## src/rtl/vram_console_pkg.sv

```systemverilog
// Shared types and constants for the VRAM text console.
package vram_console_pkg;

  typedef enum logic [1:0] {
    ST_INIT  = 2'd0,
    ST_IDLE  = 2'd1,
    ST_WRITE = 2'd2,
    ST_CLEAR = 2'd3
  } state_t;

  typedef enum logic [2:0] {
    CUR_NONE = 3'd0,
    CUR_STEP = 3'd1,
    CUR_CR   = 3'd2,
    CUR_LF   = 3'd3,
    CUR_BS   = 3'd4,
    CUR_HOME = 3'd5
  } cur_op_t;

  localparam int COLS_DEF   = 60;
  localparam int ROWS_DEF   = 17;
  localparam int VRAM_DEPTH = 1024;
  localparam int VRAM_AW    = 10;

  localparam logic [7:0] CH_CR    = 8'h0D;
  localparam logic [7:0] CH_LF    = 8'h0A;
  localparam logic [7:0] CH_BS    = 8'h08;
  localparam logic [7:0] CH_FF    = 8'h0C;
  localparam logic [7:0] CH_SPACE = 8'h20;

  function automatic logic is_printable(input logic [7:0] c);
    return ((c >= 8'h20) && (c <= 8'h7E)) || (c >= 8'h80);
  endfunction

endpackage

```

## src/rtl/vram_cursor.sv

```systemverilog
// Text cursor: column/row registers with wrap rules and linear VRAM address.
module vram_cursor
  import vram_console_pkg::*;
#(
  parameter int COLS = COLS_DEF,
  parameter int ROWS = ROWS_DEF
) (
  input  logic                 MEMORY_CLK,
  input  logic                 rst_n,
  input  logic [2:0]           op,
  output logic [VRAM_AW-1:0]   addr
);

  localparam int CW = (COLS > 1) ? $clog2(COLS) : 1;
  localparam int RW = (ROWS > 1) ? $clog2(ROWS) : 1;
  localparam logic [CW-1:0] COL_LAST = CW'(COLS - 1);
  localparam logic [RW-1:0] ROW_LAST = RW'(ROWS - 1);

  logic [CW-1:0] col;
  logic [RW-1:0] row;
  logic [RW-1:0] row_adv;
  cur_op_t       op_e;

  assign op_e    = cur_op_t'(op);
  // No scrolling: the bottom row wraps back to the top.
  assign row_adv = (row == ROW_LAST) ? '0 : row + 1'b1;
  assign addr    = VRAM_AW'(row) * VRAM_AW'(COLS) + VRAM_AW'(col);

  always_ff @(posedge MEMORY_CLK or negedge rst_n) begin
    if (!rst_n) begin
      col <= '0;
      row <= '0;
    end else begin
      case (op_e)
        CUR_STEP: begin
          if (col == COL_LAST) begin
            col <= '0;
            row <= row_adv;
          end else begin
            col <= col + 1'b1;
          end
        end
        CUR_CR:   col <= '0;
        CUR_LF:   row <= row_adv;
        CUR_BS:   if (col != '0) col <= col - 1'b1;
        CUR_HOME: begin
          col <= '0;
          row <= '0;
        end
        default: ;
      endcase
    end
  end

endmodule

```

## src/rtl/vram_console.sv

```systemverilog
// Character-stream to VRAM text console with boot fill and form-feed clear.
// VRAM_CONSOLE_BOOTFILL_EN: boot fill writes address[6:0] instead of spaces.
//
// state    | meaning
// ST_INIT  | boot fill of all VRAM addresses, then home cursor
// ST_IDLE  | waiting for a character (in_ready high)
// ST_WRITE | one-cycle slot presenting the accepted character's write
// ST_CLEAR | form-feed fill with spaces, then home cursor
module vram_console
  import vram_console_pkg::*;
#(
  parameter int COLS = COLS_DEF,
  parameter int ROWS = ROWS_DEF
) (
  input  logic         MEMORY_CLK,
  input  logic         rst_n,
  input  logic         in_valid,
  input  logic [7:0]   in_data,
  output logic         in_ready,
  output logic [9:0]   v_ada,
  output logic [7:0]   v_din,
  output logic         v_cea,
  output logic         busy
);

  state_t              state;
  logic                ff_pend;
  cur_op_t             cur_op;
  logic [VRAM_AW-1:0]  cur_addr;
  logic [VRAM_AW-1:0]  fill_next;
  logic                fill_last;
  logic [7:0]          init_data;

  vram_cursor #(.COLS(COLS), .ROWS(ROWS)) u_cursor (
    .MEMORY_CLK (MEMORY_CLK),
    .rst_n      (rst_n),
    .op         (cur_op),
    .addr       (cur_addr)
  );

  // The fill address lives in v_ada itself; v_cea low means nothing written yet.
  assign fill_next = v_cea ? v_ada + 1'b1 : '0;
  assign fill_last = v_cea && (v_ada == VRAM_AW'(VRAM_DEPTH - 1));

`ifdef VRAM_CONSOLE_BOOTFILL_EN
  assign init_data = {1'b0, fill_next[6:0]};
`else
  assign init_data = CH_SPACE;
`endif

  assign in_ready = (state == ST_IDLE);
  assign busy     = (state != ST_IDLE);

  always_comb begin
    cur_op = CUR_NONE;
    if (state == ST_IDLE && in_valid) begin
      if (is_printable(in_data)) begin
        cur_op = CUR_STEP;
      end else begin
        case (in_data)
          CH_CR:   cur_op = CUR_CR;
          CH_LF:   cur_op = CUR_LF;
          CH_BS:   cur_op = CUR_BS;
          default: cur_op = CUR_NONE;
        endcase
      end
    end else if ((state == ST_INIT || state == ST_CLEAR) && fill_last) begin
      cur_op = CUR_HOME;
    end
  end

  always_ff @(posedge MEMORY_CLK or negedge rst_n) begin
    if (!rst_n) begin
      state   <= ST_INIT;
      v_ada   <= '0;
      v_din   <= CH_SPACE;
      v_cea   <= 1'b0;
      ff_pend <= 1'b0;
    end else begin
      case (state)
        ST_INIT, ST_CLEAR: begin
          if (fill_last) begin
            state <= ST_IDLE;
            v_cea <= 1'b0;
          end else begin
            v_cea <= 1'b1;
            v_ada <= fill_next;
            v_din <= (state == ST_INIT) ? init_data : CH_SPACE;
          end
        end
        ST_IDLE: begin
          if (in_valid) begin
            state   <= ST_WRITE;
            ff_pend <= (in_data == CH_FF);
            v_cea   <= is_printable(in_data);
            v_ada   <= cur_addr;
            v_din   <= in_data;
          end
        end
        ST_WRITE: begin
          if (ff_pend) begin
            // Address 0 goes out on the way into CLEAR so the clear costs exactly 1024 cycles.
            state   <= ST_CLEAR;
            ff_pend <= 1'b0;
            v_cea   <= 1'b1;
            v_ada   <= '0;
            v_din   <= CH_SPACE;
          end else begin
            state <= ST_IDLE;
            v_cea <= 1'b0;
          end
        end
        default: begin
          state <= ST_INIT;
          v_cea <= 1'b0;
        end
      endcase
    end
  end

endmodule

```

## config.mk

```make
export PLATFORM = ihp-sg13g2
export DESIGN_NAME = vram_console
export DESIGN_NICKNAME = d
export VERILOG_FILES = /design/src/rtl/vram_console_pkg.sv /design/src/rtl/vram_cursor.sv /design/src/rtl/vram_console.sv
export SDC_FILE = /design/constraint.sdc
export NUM_CORES = 1
export LEC_CHECK = 0
export ABC_AREA = 1
export BUFFER_PORTS_ARGS = -buffer_cell sg13g2_buf_1
export CAP_MARGIN = 25
export CORE_MARGIN = 20
export CORE_UTILIZATION = 59
export DETAILED_ROUTE_END_ITERATION = 6
export PLACE_DENSITY = 0.88
export SKIP_LAST_GASP = 1
export SLEW_MARGIN = 20
export SYNTH_ARGS = -nofsm -noshare
export SYNTH_HDL_FRONTEND = slang
export SYNTH_SLANG_ARGS = --single-unit
```

## constraint.sdc

```tcl
create_clock -name MEMORY_CLK -period 2.19 [get_ports MEMORY_CLK]
set_clock_uncertainty 0.15 [all_clocks]
set_input_delay 0.1095 -clock MEMORY_CLK [delete_from_list [all_inputs] [get_ports MEMORY_CLK]]
set_output_delay 0.1095 -clock MEMORY_CLK [all_outputs]
set_load 0.005 [all_outputs]
```

After elaboration in Yosys (flattened, before gate mapping) --
Cells that the tools add are included.
Storage, ports and cells: word-level logic and storage cells 85, output and inout port bits 21, input bits 11, flip-flop bits (word level) 33
Cells by class: multiply operators 1, add/subtract/negate cells 5, magnitude comparators 3, equal/unequal tests 22, multiplexer cells 29, reduce and logical (&&, ||, !) cells 18
Operators by type and width (number):
- 10-bit 2-to-1 mux | 4
- 8-bit by 4-bit == test with 1-bit output (second input constant) | 4
- 10-bit case mux with 3 select lines | 1
- 8-bit 2-to-1 mux | 3
- 8-bit case mux with 3 select lines | 1
- 6-bit case mux with 3 select lines | 1
- 5-bit case mux with 3 select lines | 1
- 6-bit 2-to-1 mux | 2
- 10-bit by 1-bit adder with 10-bit output (second input constant) | 1
- 10-bit by 6-bit adder with 10-bit output | 1
- 10-bit == test (second input constant) | 1
- 5-bit 2-to-1 mux | 2
- 3-bit 2-to-1 mux | 3
- 3-bit case mux with 3 select lines | 1
- 8-bit by 6-bit >= comparator with 1-bit output (second input constant) | 1
- 8-bit >= comparator (second input constant) | 1
- 8-bit by 7-bit <= comparator with 1-bit output (second input constant) | 1
- 5-bit by 4-bit multiplier with 8-bit output (second input constant) | 1
- 2-bit inequality test (second input constant) | 4
- 2-bit AND reduction | 4
- 6-bit by 1-bit adder with 6-bit output (second input constant) | 1
- 3-bit by 2-bit == test with 1-bit output (second input constant) | 2
- 3-bit == test (second input constant) | 2
- 6-bit == test (second input constant) | 1
- other kinds (20) | 34

Longest topological paths before layout --
Gate-level depths: netlist of run 1.
depth in word-level cells 9, mapped depth 21, gate-level depth less buffers 21

Modules after synthesis --
A second synthesis of run 1 with hierarchy kept.
Unflattened totals: cell total of the unflattened synthesis 385, area, all modules 4653.7 um^2
By module, submodules not included:
- vram_console | area each 2436.5 um^2, cells an instance 179, times used 1, sequential area each 1077.8 um^2
- vram_cursor | area each 2217.2 um^2, cells an instance 206, times used 1, sequential area each 538.9 um^2

Worst setup path after synthesis of run 1 --
OpenSTA, ideal clock, no wires.
kind reg2reg, start point reg v_ada[0], end point reg u_cursor.col[5], slack 0.519 ns, buffers on the path 0, period minus slack after synthesis 1.671 ns, stages on the path, launching flop included 22, setup time 0.126 ns, data required time 1.914 ns, arrival 1.395 ns, cell sequence dfrbpq_1 -> nand2_2 -> nor2b_2 -> inv_2 -> nor2_2 -> inv_2 -> nor2_2 -> inv_2 -> nor2_2 -> inv_2 -> nor2_2 -> inv_2 -> nor2_2 -> inv_2 -> nor2_2 -> nand2_2 -> inv_2 -> nand3_1 -> nand2_1 -> nand2_2 -> a21oi_2 -> a22oi_1
On the way: word-level cells in the longest chain between the ends 9, elaborated cells between the ends (all ways) 14, classes of those cells 6 x eq/ne; 3 x mux; 5 x reduce/logical
Ends and longest elaborated chain:
- start: declaration | RTL line vram_console.sv:20 | output logic [9:0] v_ada,
- start signal: assignment | RTL line vram_console.sv:87 | v_ada <= fill_next;
- start signal: assignment | RTL line vram_console.sv:96 | v_ada <= cur_addr;
- 10-bit == test * | RTL line vram_console.sv:43 | assign fill_last = v_cea && (v_ada == VRAM_AW'(VRAM_DEPTH - 1));
- 1-bit logical AND * | RTL line vram_console.sv:43
- 1-bit logical AND * | RTL line vram_console.sv:67 | end else if ((state == ST_INIT || state == ST_CLEAR) && fill_last) begin
- 3-bit 2-to-1 mux * | RTL line vram_console.sv:67
- 3-bit 2-to-1 mux * | RTL line vram_console.sv:56 | if (state == ST_IDLE && in_valid) begin
- 3-bit by 2-bit == test with 1-bit output or 3-bit == test (tied branches) | RTL line vram_cursor.sv:34 | case (op_e)
- 2-bit OR reduction (no source line)
- 3-bit nonzero test (no source line)
- 2-bit AND reduction (no source line)
- end signal: assignment | RTL line vram_cursor.sv:40 | col <= col + 1'b1;
- end signal: assignment | RTL line vram_cursor.sv:45 | CUR_BS: if (col != '0) col <= col - 1'b1;
- end: declaration | RTL line vram_cursor.sv:19 | logic [CW-1:0] col;
Every way passes the cells marked *; elsewhere a longest branch is shown, timed or not. A chain may end at the register's enable or synchronous reset.

Worst setup path after layout of run 1 --
start point in in_data[7], end point reg u_cursor.col[4]
On the way: word-level cells in the longest chain between the ends 9, elaborated cells between the ends (all ways) 20, classes of those cells 3 x order compare; 8 x eq/ne; 4 x mux; 5 x reduce/logical
Ends and longest elaborated chain:
- start: declaration | RTL line vram_console.sv:18 | input logic [7:0] in_data,
- 8-bit by 6-bit >= comparator with 1-bit output or 8-bit by 7-bit <= comparator with 1-bit output (tied branches) | RTL line vram_console_pkg.sv:32 | return ((c >= 8'h20) && (c <= 8'h7E)) || (c >= 8'h80);
- 1-bit logical AND | RTL line vram_console_pkg.sv:32
- 1-bit logical OR | RTL line vram_console_pkg.sv:32
- 3-bit 2-to-1 mux * | RTL line vram_console.sv:57 | if (is_printable(in_data)) begin
- 3-bit 2-to-1 mux * | RTL line vram_console.sv:56
- 3-bit by 2-bit == test with 1-bit output or 3-bit == test (tied branches) | RTL line vram_cursor.sv:34
- 2-bit OR reduction (no source line)
- 3-bit nonzero test (no source line)
- 2-bit AND reduction (no source line)
Marks and branches as above.

==> results of run 1 <==
cells by family (layout without fill, tap and decap cells):
| family | after synthesis | count (layout) |
|---|---|---|
| AND/OR/NAND/NOR | 168 | 168 |
| AO/OA/AOI/OAI | 73 | 73 |
| buffers and inverters | 69 | 135 |
| flip-flops | 33 | 33 |
| XOR/XNOR | 12 | 12 |
registers in the layout, indices dropped and copies added, names as in the netlist:
name and flops:
u_cursor.col 6, v_ada 10, ff_pend 1, v_din 8, v_cea 1, state 2
u_cursor.row 5
placed cells by master, fill, tap and decap left out, drive strengths merged, types with 10 or more instances in the layout:
cell / instances
inv: 73
nand2: 72
buf: 53
nor2: 42
dfrbpq: 33
o21ai: 32
a21oi: 25
nand3: 24
a22oi: 14
xnor2: 10
per-layer routing:
metal / vias to the layer above / wire (um)
Metal1: 1296 / -
Metal2: 1133 / 4600
Metal3: 131 / 3750
Metal4: 0 / 628
Metal5: - / 0
power breakdown:
group | switching, uW | internal (uW) | total (uW)
clock | 150 | 160 | 310
combinational | 18.1 | 14.4 | 32.6
sequential | 0.383 | 798 | 799
total | 168 | 973 | 1140
through the flow:
stage          setup WS, ps  std cells  utilization (%)
2_1_floorplan           519        355                -
3_3_place_gp            367        396             68.0
3_5_place_dp            254        396             68.0
4_1_cts                 230        421             72.7
5_1_grt                5.71        421             72.7
6_report                223        421             72.7
critical path: stages:
cell and delay [ps]:
dlygate4sd3_1 370, buf_1 90, inv_1 50, nand3_1 130
nor2_1 130, nand2_1 110, nor3_1 130, nand2_1 120
inv_1 140, nand3_1 150, nand2_2 100, buf_1 140
nand2_1 70, o21ai_1 50
worst max-delay path by stage:
stage | startpoint | end | slack, ps | cells after the start
global route | u_cursor.row[2] | v_ada[9] | 6 | 18
CTS | u_cursor.row[0] | v_ada[9] | 230 | 15
floorplan | v_ada[0] | u_cursor.col[5] | 520 | 21
global placement | u_cursor.row[0] | v_ada[9] | 370 | 15
detailed placement | u_cursor.row[0] | v_ada[9] | 250 | 15
finish | in_data[7] | u_cursor.col[4] | 220 | 14
repair_timing:
action / CTS / global route
endpoints found under the setup margin: 0 / 1
hold buffers: 9 / 0
setup buffers: 0 / 0
hold endpoints to repair: 10 / 0
gates resized for setup: 0 / 1
cell type report:
cell class	instances	area [um^2]
Multi-Input combinational cell	253	2280
Fill cell	328	1840
Sequential cell	33	1620
Timing Repair Buffer	53	466
Inverter	66	379
Clock buffer	9	131
Clock inverter	7	38.1
==> load_flow_metrics.sql, run 1 <==
INSERT INTO impl_metrics (metric_group, metric, value, unit) VALUES
('run_status', 'outcome', 'complete, no violations', ''),
('cts', 'tritoncts.num_buffers', '9', ''),
('pwr', 'post-layout-total-power', '1140', 'uW'),
('grt', 'grtUsagemetal3', '12.5', '%'),
('pwr', 'peakVddDrop', '3.73', 'mV'),
('critical_path', 'crit_path_max_fanout', '6', ''),
('synth', 'synthTopCellsByCount', 'nand2_1, inv_1, nor2_1', ''),
('cts', 'cts_root_buffer', 'buf_4', ''),
('timing', 'grt_setup_unrepaired', 'false', ''),
('grt', 'grtUsagemetal4', '0.537', '%'),
('synth', 'synth.yosys.seq_area_share', '37.4', '%'),
('timing', 'slew_headroom', '90.1', '%'),
('floorplan', 'die_height', '126', 'um'),
('critical_path', 'r2r_setup_slack', '250', 'ps'),
('synth', 'ys_types', '26', ''),
('pwr', 'power_density', '233', 'nW/um^2'),
('final_layout', 'finish.net_count', '427', ''),
('synth', 'post_synth_xor_area_fraction', '4.03', '%'),
('synth', 'synth.cell_area', '4320', 'um^2'),
('floorplan', 'n_tap_cell', '0', ''),
('critical_path', 'timing.rr.end', 'u_cursor.col[4]', ''),
('grt', 'vias_in_the_first_global_route', '2472', ''),
('synth', 'synth.area.mux_share', '0', '%'),
('cts', 'cts_tree', 'done', ''),
('floorplan', 'die_width', '126', 'um'),
('drt', 'postRouteAntennaNets', '0', ''),
('timing', 'fanout_violations', '0', ''),
('drt', 'wire_per_inst', '21.3', 'um'),
('place', 'placement.cell_area', '4590', 'um^2'),
('timing', 'worst_slew_pin_slew', '249', 'ps'),
('drt', 'vias_per_cell', '6.08', ''),
('grt', 'wire_length_of_the_first_global_routing_pass', '14400', 'um'),
('place', 'port_buffers', '31', ''),
('timing', 'fin_setup_tns', '0', 'ps'),
('floorplan', 'fp-row-count', '21', ''),
('final_layout', 'synthToLayoutAreaGrowth', '13.5', '%'),
('run', 'timing.max_cap.violations', '0', ''),
('cts', 'worstSkewPairLatency', '220', 'ps'),
('synth', 'synth.net_count', '366', ''),
('final_layout', 'antenna_cells', '0', ''),
('final_layout', 'share_of_post_route_cells_with_drive_strength_above_1', '9.50', '%'),
('synth', 'synth-compound-area-share', '16.4', '%'),
('grt', 'grt_antenna_before_repair', '0', ''),
('critical_path', 'crit_path_start_kind', 'primary input', ''),
('cts', 'cts.clk_slew.worst_paths', '40', 'ps'),
('cts', 'cts-root-to-sink-buffers', '2', ''),
('timing', 'fmax', '508', 'MHz'),
('timing', 'hold_violations', '0', ''),
('critical_path', 'reg2reg_depth', '21', ''),
('place', 'gp_routability_congestion', '0.472', ''),
('timing', 'finalCritPeriodShare', '89.8', '%'),
('synth', 'yosysTopAreaCell', 'dfrbpq_1', ''),
('pwr', 'power.static_leakage', '0.141', 'uW'),
('critical_path', 'arrival', '1910', 'ps'),
('synth', 'ys_ff_latch', '33', ''),
('floorplan', 'die_area', '15800', 'um^2'),
('grt', 'globalRoute.totalOverflow', '0', ''),
('synth', 'synth.top_cells.by_area', 'dfrbpq_1, nand2_1, inv_1', ''),
('timing', 'minimum_period_implied_by_the_final_worst_setup_slack', '1970', 'ps'),
('critical_path', 'r2r-start', 'v_ada[0]', ''),
('timing', 'setup_violations', '0', ''),
('critical_path', 'end_kind', 'flop', ''),
('synth', 'yosysWarningCount', '1', ''),
('grt', 'grt_max_degree', '9', ''),
('drt', 'finalWirelength', '8970', 'um'),
('synth', 'synthDominantCellAreaShare', '37.4', '%'),
('worst_hold_path', 'hold_class', 'primary input to asynchronous set/reset pin', ''),
('cts', 'cts-htree-levels', '3', ''),
('timing', 'hold_ws', '53.9', 'ps'),
('grt', 'gr-max-usage-layer', 'Metal2', ''),
('place', 'dpl.hpwl', '6740', 'um');
(Power assumes the default switching activity.)
==> inputs of run 2 (changes only) <==
CORE_UTILIZATION = 60   (was 59)
CTS_CLUSTER_SIZE = 4   (was unset)
SYNTH_HIERARCHICAL = 1   (was unset)
==> run 2 against run 1 <==
  * Worst setup slack worse by 150 ps
  * Design area increased by 7.3%
  * Critical path depth is 1 lower
  * Core utilization fell by 0.67 points
  * Register-to-register slack got worse by 180 ps
  * Critical path type is now flop to flop
  * Critical endpoint is now u_cursor/row[4]
  * Sequential share of layout area decreased by 2.2 points
  * Flip-flop and latch count stayed put
  * Area after synthesis increased by 7.7%
  * Sequential power is 64% higher
  * Wire length rose by 5.3%
==> load_flow_metrics.sql, run 2 <==
INSERT INTO impl_metrics (metric_group, metric, value, unit) VALUES
('synth', 'yosysWarningCount', '4', ''),
('floorplan', 'die_height', '128', 'um'),
('place', 'placement.cell_area', '4900', 'um^2'),
('synth', 'synthDominantCellAreaShare', '34.7', '%'),
('place', 'place_worst_setup_slack', '45.6', 'ps'),
('timing', 'setup_violations', '0', ''),
('floorplan', 'start_util', '63.7', '%'),
('synth', 'yosysTopAreaCell', 'dfrbpq_1', ''),
('grt', 'wire_length_of_the_first_global_routing_pass', '15000', 'um'),
('critical_path', 'slowest_stage_delay_on_critical_path', '250', 'ps'),
('critical_path', 'critPathSlowestCell', 'dfrbpq_1', ''),
('pwr', 'power.static_leakage', '0.156', 'uW'),
('final_layout', 'largest_register_ff_count', '10', ''),
('final_layout', 'finish.instance_area', '5270', 'um^2'),
('timing', 'minimum_period_implied_by_the_final_worst_setup_slack', '2120', 'ps'),
('synth', 'synth.yosys.seq_area_share', '34.7', '%'),
('synth', 'synth.top_cells.by_area', 'dfrbpq_1, nand2_1, nand2_2', ''),
('floorplan', 'core_area', '7300', 'um^2'),
('grt', 'globalRoute.totalOverflow', '0', ''),
('timing', 'hold_violations', '0', ''),
('final_layout', 'regMostFlops', 'v_ada', ''),
('drt', 'finalWirelength', '9450', 'um'),
('cts', 'cts-root-to-sink-buffers', '2', ''),
('final_layout', 'antenna_cells', '0', ''),
('cts', 'cts_root_buffer', 'buf_4', ''),
('drt', 'drtIter0Drc', '178', ''),
('critical_path', 'worstPathRequired', '2140', 'ps'),
('timing', 'finalCritPeriodShare', '96.9', '%'),
('drt', 'detail_route.drc_violations', '0', ''),
('drt', 'vias_per_cell', '5.92', ''),
('synth', 'post_synth_inst_count', '385', ''),
('drt', 'wire_per_inst', '20.9', 'um'),
('timing', 'fanout_violations', '0', ''),
('drt', 'metal2Wirelength', '4950', 'um'),
('pwr', 'power_density', '642', 'nW/um^2'),
('timing', 'worst_slew_pin_slew', '316', 'ps'),
('synth', 'most_used_dff_post_synth', 'dfrbpq_1', ''),
('place', 'dpl.hpwl', '7070', 'um'),
('cts', 'number_of_clock_sinks_seen_by_cts', '33', ''),
('drt', 'drt_pass1_iterations', '4', ''),
('cts', 'cts_tree', 'done', ''),
('drt', 'detailroute.via_count', '2682', ''),
('floorplan', 'die_area', '16400', 'um^2'),
('timing', 'least_setup_slack_across_all_paths_after_layout', '68.5', 'ps'),
('place', 'port_buffers', '31', ''),
('floorplan', 'die_width', '128', 'um'),
('synth', 'synth.net_count', '396', ''),
('cts', 'cts.clk_slew.worst_paths', '40', 'ps'),
('place', 'gp_routability_congestion', '0.456', ''),
('run_status', 'outcome', 'complete, no violations', ''),
('drt', 'detailroute.wirelength.metal3', '3640', 'um'),
('critical_path', 'cp_cell_sequence', 'nand2_2 -> nor3_2 -> nand4_1 -> nor3_2 -> nand3_1 -> buf_1 -> o21ai_1 -> inv_1 -> nor3_1 -> a21oi_1 -> nand2_1 -> nand2b_1 -> o21ai_1', ''),
('grt', 'global_route.usage.total', '8.11', '%'),
('final_layout', 'finish.net_count', '459', ''),
('drt', 'postRouteAntennaNets', '0', ''),
('synth', 'synthTopCellsByCount', 'nand2_1, inv_1, nor2_1', ''),
('critical_path', 'cpLargestDelayFamily', 'simple AND/OR/NAND/NOR gates', ''),
('critical_path', 'worst-setup-path-type', 'flop to flop', ''),
('critical_path', 'cp_num_buf_inv', '2', ''),
('grt', 'grt_antenna_before_repair', '0', ''),
('floorplan', 'io-pin-count', '32', ''),
('synth', 'synth.most_common_cell', 'nand2_1', ''),
('synth', 'syn_area_per_cell', '12.1', 'um^2'),
('synth', 'ys_ff_latch', '33', ''),
('grt', 'vias_in_the_first_global_route', '2569', ''),
('critical_path', 'crit_path_max_fanout', '5', ''),
('timing', 'slew_headroom', '87.4', '%'),
('final_layout', 'share_of_post_route_cells_with_drive_strength_above_1', '11.9', '%'),
('timing', 'fmax', '471', 'MHz'),
('pwr', 'peakVddDrop', '7.85', 'mV'),
('floorplan', 'fp-row-count', '22', ''),
('grt', 'grt_max_degree', '9', ''),
('cts', 'cts-htree-levels', '3', ''),
('critical_path', 'arrival', '2080', 'ps'),
('drt', 'metal4WireLength', '822', 'um'),
('timing', 'grt_setup_unrepaired', 'true', ''),
('run', 'timing.max_cap.violations', '0', ''),
('final_layout', 'synthToLayoutAreaGrowth', '13.1', '%'),
('synth', 'synth.cell_area', '4650', 'um^2'),
('synth', 'ys_types', '27', ''),
('worst_hold_path', 'hold_class', 'flop to flop', ''),
('critical_path', 'crit_path_start_kind', 'flop', ''),
('final_layout', 'layout_common_cells', 'nand2_1, inv_1, buf_1', ''),
('floorplan', 'n_tap_cell', '0', ''),
('final_layout', 'biggestRegsByFlops', 'v_ada: 10 flops, v_din: 8 flops, u_cursor/col: 6 flops', ''),
('cts', 'tritoncts.num_buffers', '9', ''),
('timing', 'finalMaxSlewViolations', '0', ''),
('critical_path', 'end_kind', 'flop', ''),
('cts', 'worstSkewPairLatency', '230', 'ps'),
('final_layout', 'final_common_cell', 'nand2_1', '');
## run 2: worst paths after layout
path                       startpoint              end  slack (ps)  cells after the start
max                          v_ada[0]  u_cursor/row[4]          70                     13
max reg2reg                  v_ada[0]  u_cursor/row[4]          70                     13
min                          v_din[6]         v_din[6]         140                      2
max in group asynchronous       rst_n  u_cursor/row[1]         890                      5
min in group asynchronous       rst_n          ff_pend         360                      2
min reg2reg                  v_din[6]         v_din[6]         140                      2
## run 2: power breakdown
group	internal [uW]	switching [uW]
logic	664	1090
clock network	160	160
registers	1150	154
total	1980	1400
## run 2: logic make-up (layout without fill, tap and decap cells)
family / count (synthesis) / in the layout / share of synthesized area (%)
xor+xnor: 13 / 13 / 4.05
flops: 33 / 33 / 34.7
mux: 1 / 1 / 0.390
simple gates: 200 / 200 / 37.0
buf+inv: 65 / 133 / 8.97
compound gates: 73 / 73 / 14.9
## run 2: routing by layer
layer   track usage (%)  share of wire (%)
Metal5                0               0.37
Metal4            0.902                8.7
Metal3             11.1                 39
Metal2             21.9                 52
## run 2: per-stage QoR
stage | utilization, % | TNS [ps] | hold WS (ps) | cells | total power [uW]
finish | 72.1 | 0 | 144 | 453 | 3380
global route | 72.1 | -430 | 161 | 453 | 3650
CTS | 71.7 | 0 | 143 | 452 | 3350
detailed placement | 67.1 | 0 | 131 | 426 | 3020
global placement | 67.1 | 0 | 125 | 426 | 2950
floorplan | - | 0 | 56.5 | 385 | 2640
## run 2: final cells by class
| class | instances | area [um^2] |
|---|---|---|
| clock inverters | 7 | 38.1 |
| clock buffers | 9 | 131 |
| flip-flops and latches | 33 | 1620 |
| multi-input cells | 287 | 2640 |
| fillers | 349 | 2040 |
| inverters | 58 | 319 |
| repair buffers | 59 | 519 |
## run 2: timing repair
item | CTS | global route
hold buffers | 10 | 0
gates resized for setup | 0 | 5
setup endpoints to repair | 0 | 11
endpoints found under the hold margin | 13 | 0
setup buffers | 0 | 1
## run 2: worst min-delay path, stage by stage, from the launching register on
cell and delay (ps):
dfrbpq_1 180, nand2_2 30, o21ai_1 40
==> inputs of run 3 (changes only) <==
CTS_CLUSTER_SIZE = 6   (was 4)
SETUP_SLACK_MARGIN = 0.3   (was unset)
SKIP_LAST_GASP = unset   (was 1)
==> run 3 against run 2 <==
  * Clock power is 2% lower
  * Critical endpoint is now u_cursor/row[3]
  * Combinational power is 15% higher
  * Largest power group unchanged
  * Flip-flop and latch count stayed put
  * Count of clock-buffer cells in the layout stayed put
  * Non-clock buffer count is 45 higher
  * Highest routed layer unchanged
  * Critical path depth is 1 higher
  * Worst hold slack worse by 100 ps
  * Sequential power hardly changed
==> load_flow_metrics.sql, run 3 (synthesis results as in run 2) <==
INSERT INTO impl_metrics (metric_group, metric, value, unit) VALUES
('run_status', 'outcome', 'complete, no violations', ''),
('drt', 'detail_route.drc_violations', '0', ''),
('final_layout', 'final_common_cell', 'buf_1', ''),
('drt', 'detailroute.wirelength.metal3', '4160', 'um'),
('run', 'timing.max_cap.violations', '0', ''),
('critical_path', 'worst-setup-path-type', 'flop to flop', ''),
('place', 'port_buffers', '31', ''),
('grt', 'globalRoute.totalOverflow', '0', ''),
('cts', 'cts_root_buffer', 'buf_4', ''),
('drt', 'metal2Wirelength', '5420', 'um'),
('critical_path', 'crit_path_frequent_cell', 'nand2_2', ''),
('final_layout', 'biggestRegsByFlops', 'v_ada: 10 flops, v_din: 8 flops, u_cursor/col: 6 flops', ''),
('final_layout', 'layout_common_cells', 'buf_1, inv_1, nand2_1', ''),
('grt', 'grt_max_degree', '9', ''),
('cts', 'cts-root-to-sink-buffers', '2', ''),
('critical_path', 'worstPathRequired', '2130', 'ps'),
('critical_path', 'cp_num_buf_inv', '3', ''),
('timing', 'fanout_violations', '0', ''),
('cts', 'number_of_clock_sinks_seen_by_cts', '33', ''),
('timing', 'least_setup_slack_across_all_paths_after_layout', '268', 'ps'),
('cts', 'cts.clk_slew.worst_paths', '50', 'ps'),
('grt', 'grt_antenna_before_repair', '0', ''),
('pwr', 'power_density', '641', 'nW/um^2'),
('floorplan', 'core_area', '7300', 'um^2'),
('grt', 'global_route.usage.total', '8.28', '%'),
('drt', 'metal4WireLength', '1160', 'um'),
('floorplan', 'die_height', '128', 'um'),
('floorplan', 'die_area', '16400', 'um^2'),
('timing', 'minimum_period_implied_by_the_final_worst_setup_slack', '1920', 'ps'),
('floorplan', 'io-pin-count', '32', ''),
('critical_path', 'crit_path_max_fanout', '6', ''),
('cts', 'cts_tree', 'done', ''),
('pwr', 'peakVddDrop', '5.44', 'mV'),
('drt', 'postRouteAntennaNets', '0', ''),
('worst_hold_path', 'hold_class', 'primary input to asynchronous set/reset pin', ''),
('timing', 'slew_headroom', '90.2', '%'),
('drt', 'vias_per_cell', '6.14', ''),
('floorplan', 'fp-row-count', '22', ''),
('drt', 'wire_per_inst', '21.7', 'um'),
('pwr', 'power.static_leakage', '0.141', 'uW'),
('place', 'dpl.hpwl', '7130', 'um'),
('final_layout', 'largest_register_ff_count', '10', ''),
('timing', 'setup_violations', '0', ''),
('critical_path', 'critPathSlowestCell', 'dfrbpq_1', ''),
('timing', 'hold_ws', '40.6', 'ps'),
('critical_path', 'cpLargestDelayFamily', 'simple AND/OR/NAND/NOR gates', ''),
('final_layout', 'regMostFlops', 'v_ada', ''),
('floorplan', 'die_width', '128', 'um'),
('critical_path', 'end_kind', 'flop', ''),
('critical_path', 'crit_path_start_kind', 'flop', ''),
('critical_path', 'slowest_stage_delay_on_critical_path', '190', 'ps'),
('timing', 'finalMaxSlewViolations', '0', ''),
('critical_path', 'arrival', '1870', 'ps'),
('floorplan', 'n_tap_cell', '0', ''),
('final_layout', 'finish.net_count', '504', ''),
('final_layout', 'share_of_post_route_cells_with_drive_strength_above_1', '17.7', '%'),
('critical_path', 'r2r_setup_slack', '270', 'ps'),
('drt', 'drt_pass1_iterations', '5', ''),
('drt', 'finalWirelength', '10800', 'um'),
('timing', 'grt_setup_unrepaired', 'true', ''),
('timing', 'finalCritPeriodShare', '87.8', '%'),
('cts', 'worstSkewPairLatency', '230', 'ps'),
('final_layout', 'antenna_cells', '0', ''),
('cts', 'tritoncts.num_buffers', '9', ''),
('drt', 'detailroute.via_count', '3058', ''),
('place', 'place_worst_setup_slack', '71.5', 'ps'),
('grt', 'wire_length_of_the_first_global_routing_pass', '15300', 'um'),
('floorplan', 'start_util', '63.7', '%'),
('final_layout', 'synthToLayoutAreaGrowth', '22.4', '%'),
('cts', 'cts-htree-levels', '3', ''),
('timing', 'fin_setup_tns', '0', 'ps'),
('place', 'gp_routability_congestion', '0.472', ''),
('drt', 'drtIter0Drc', '223', ''),
('timing', 'fmax', '520', 'MHz'),
('timing', 'worst_slew_pin_slew', '245', 'ps'),
('critical_path', 'cp_cell_sequence', 'inv_1 -> nor2_2 -> inv_1 -> nor2b_1 -> nand2_2 -> or2_1 -> nand3_1 -> inv_2 -> nor3_2 -> nand2_2 -> nand2_2 -> nor2_2 -> o21ai_1 -> a21oi_1', ''),
('timing', 'hold_violations', '0', ''),
('grt', 'vias_in_the_first_global_route', '2584', '');
## run 3: report_power, final
group          total, uW  switching [uW]  internal [uW]
Sequential          1320             156           1170
Combinational       2010            1240            774
Clock                316             156            160
## run 3: timing repair
| item | in CTS | in global routing |
|---|---|---|
| pin swaps | 6 | 26 |
| hold endpoints to repair | 11 | 0 |
| setup endpoints to repair | 13 | 13 |
| hold buffers | 9 | 0 |
| setup buffers | 5 | 45 |
| gates resized for setup | 12 | 24 |
## run 3: worst reg2reg max path, stage delays in order, from the launching register on
cell and delay, ps:
dfrbpq_1 190, inv_1 70, nor2_2 130, inv_1 130, nor2b_1 170, nand2_2 120, or2_1 120, nand3_1 80
inv_2 70, nor3_2 130, nand2_2 120, nand2_2 90, nor2_2 60, o21ai_1 110, a21oi_1 50
## run 3: final timing paths
check | from | to | cells past startpoint
max in group asynchronous | rst_n | v_din[6] | 3
hold / removal | rst_n | u_cursor/col[2] | 1
hold reg to reg | v_din[4] | v_din[4] | 2
min in group MEMORY_CLK | v_din[4] | v_din[4] | 2
setup reg to reg | state[0] | u_cursor/row[3] | 14
setup / recovery | state[0] | u_cursor/row[3] | 14
## run 3: cell type report
class,count,area (um^2)
clock inverter,7,38.1
sequential,33,1630
inverter,58,330
timing repair buffer,104,855
fill,300,1610
multi-input combinational,287,2710
clock buffer,9,131
## run 3: through the flow
step | instances | utilization (%) | power [uW] | instance area, um^2
floorplan | 385 | - | 2650 | 4660
global placement | 423 | 66.9 | 2940 | 4890
detailed placement | 423 | 66.9 | 3030 | 4890
CTS | 453 | 72.3 | 3380 | 5280
global route | 498 | 78.0 | 3910 | 5700
finish | 498 | 78.0 | 3650 | 5700
## run 3: layer usage
metal | part of all wire (%) | vias to the layer above | GRT usage (%)
Metal1 | - | 1482 | -
Metal2 | 50 | 1353 | 22.7
Metal3 | 39 | 213 | 11.6
Metal4 | 11 | 10 | 0.320
Metal5 | 0.43 | - | 0
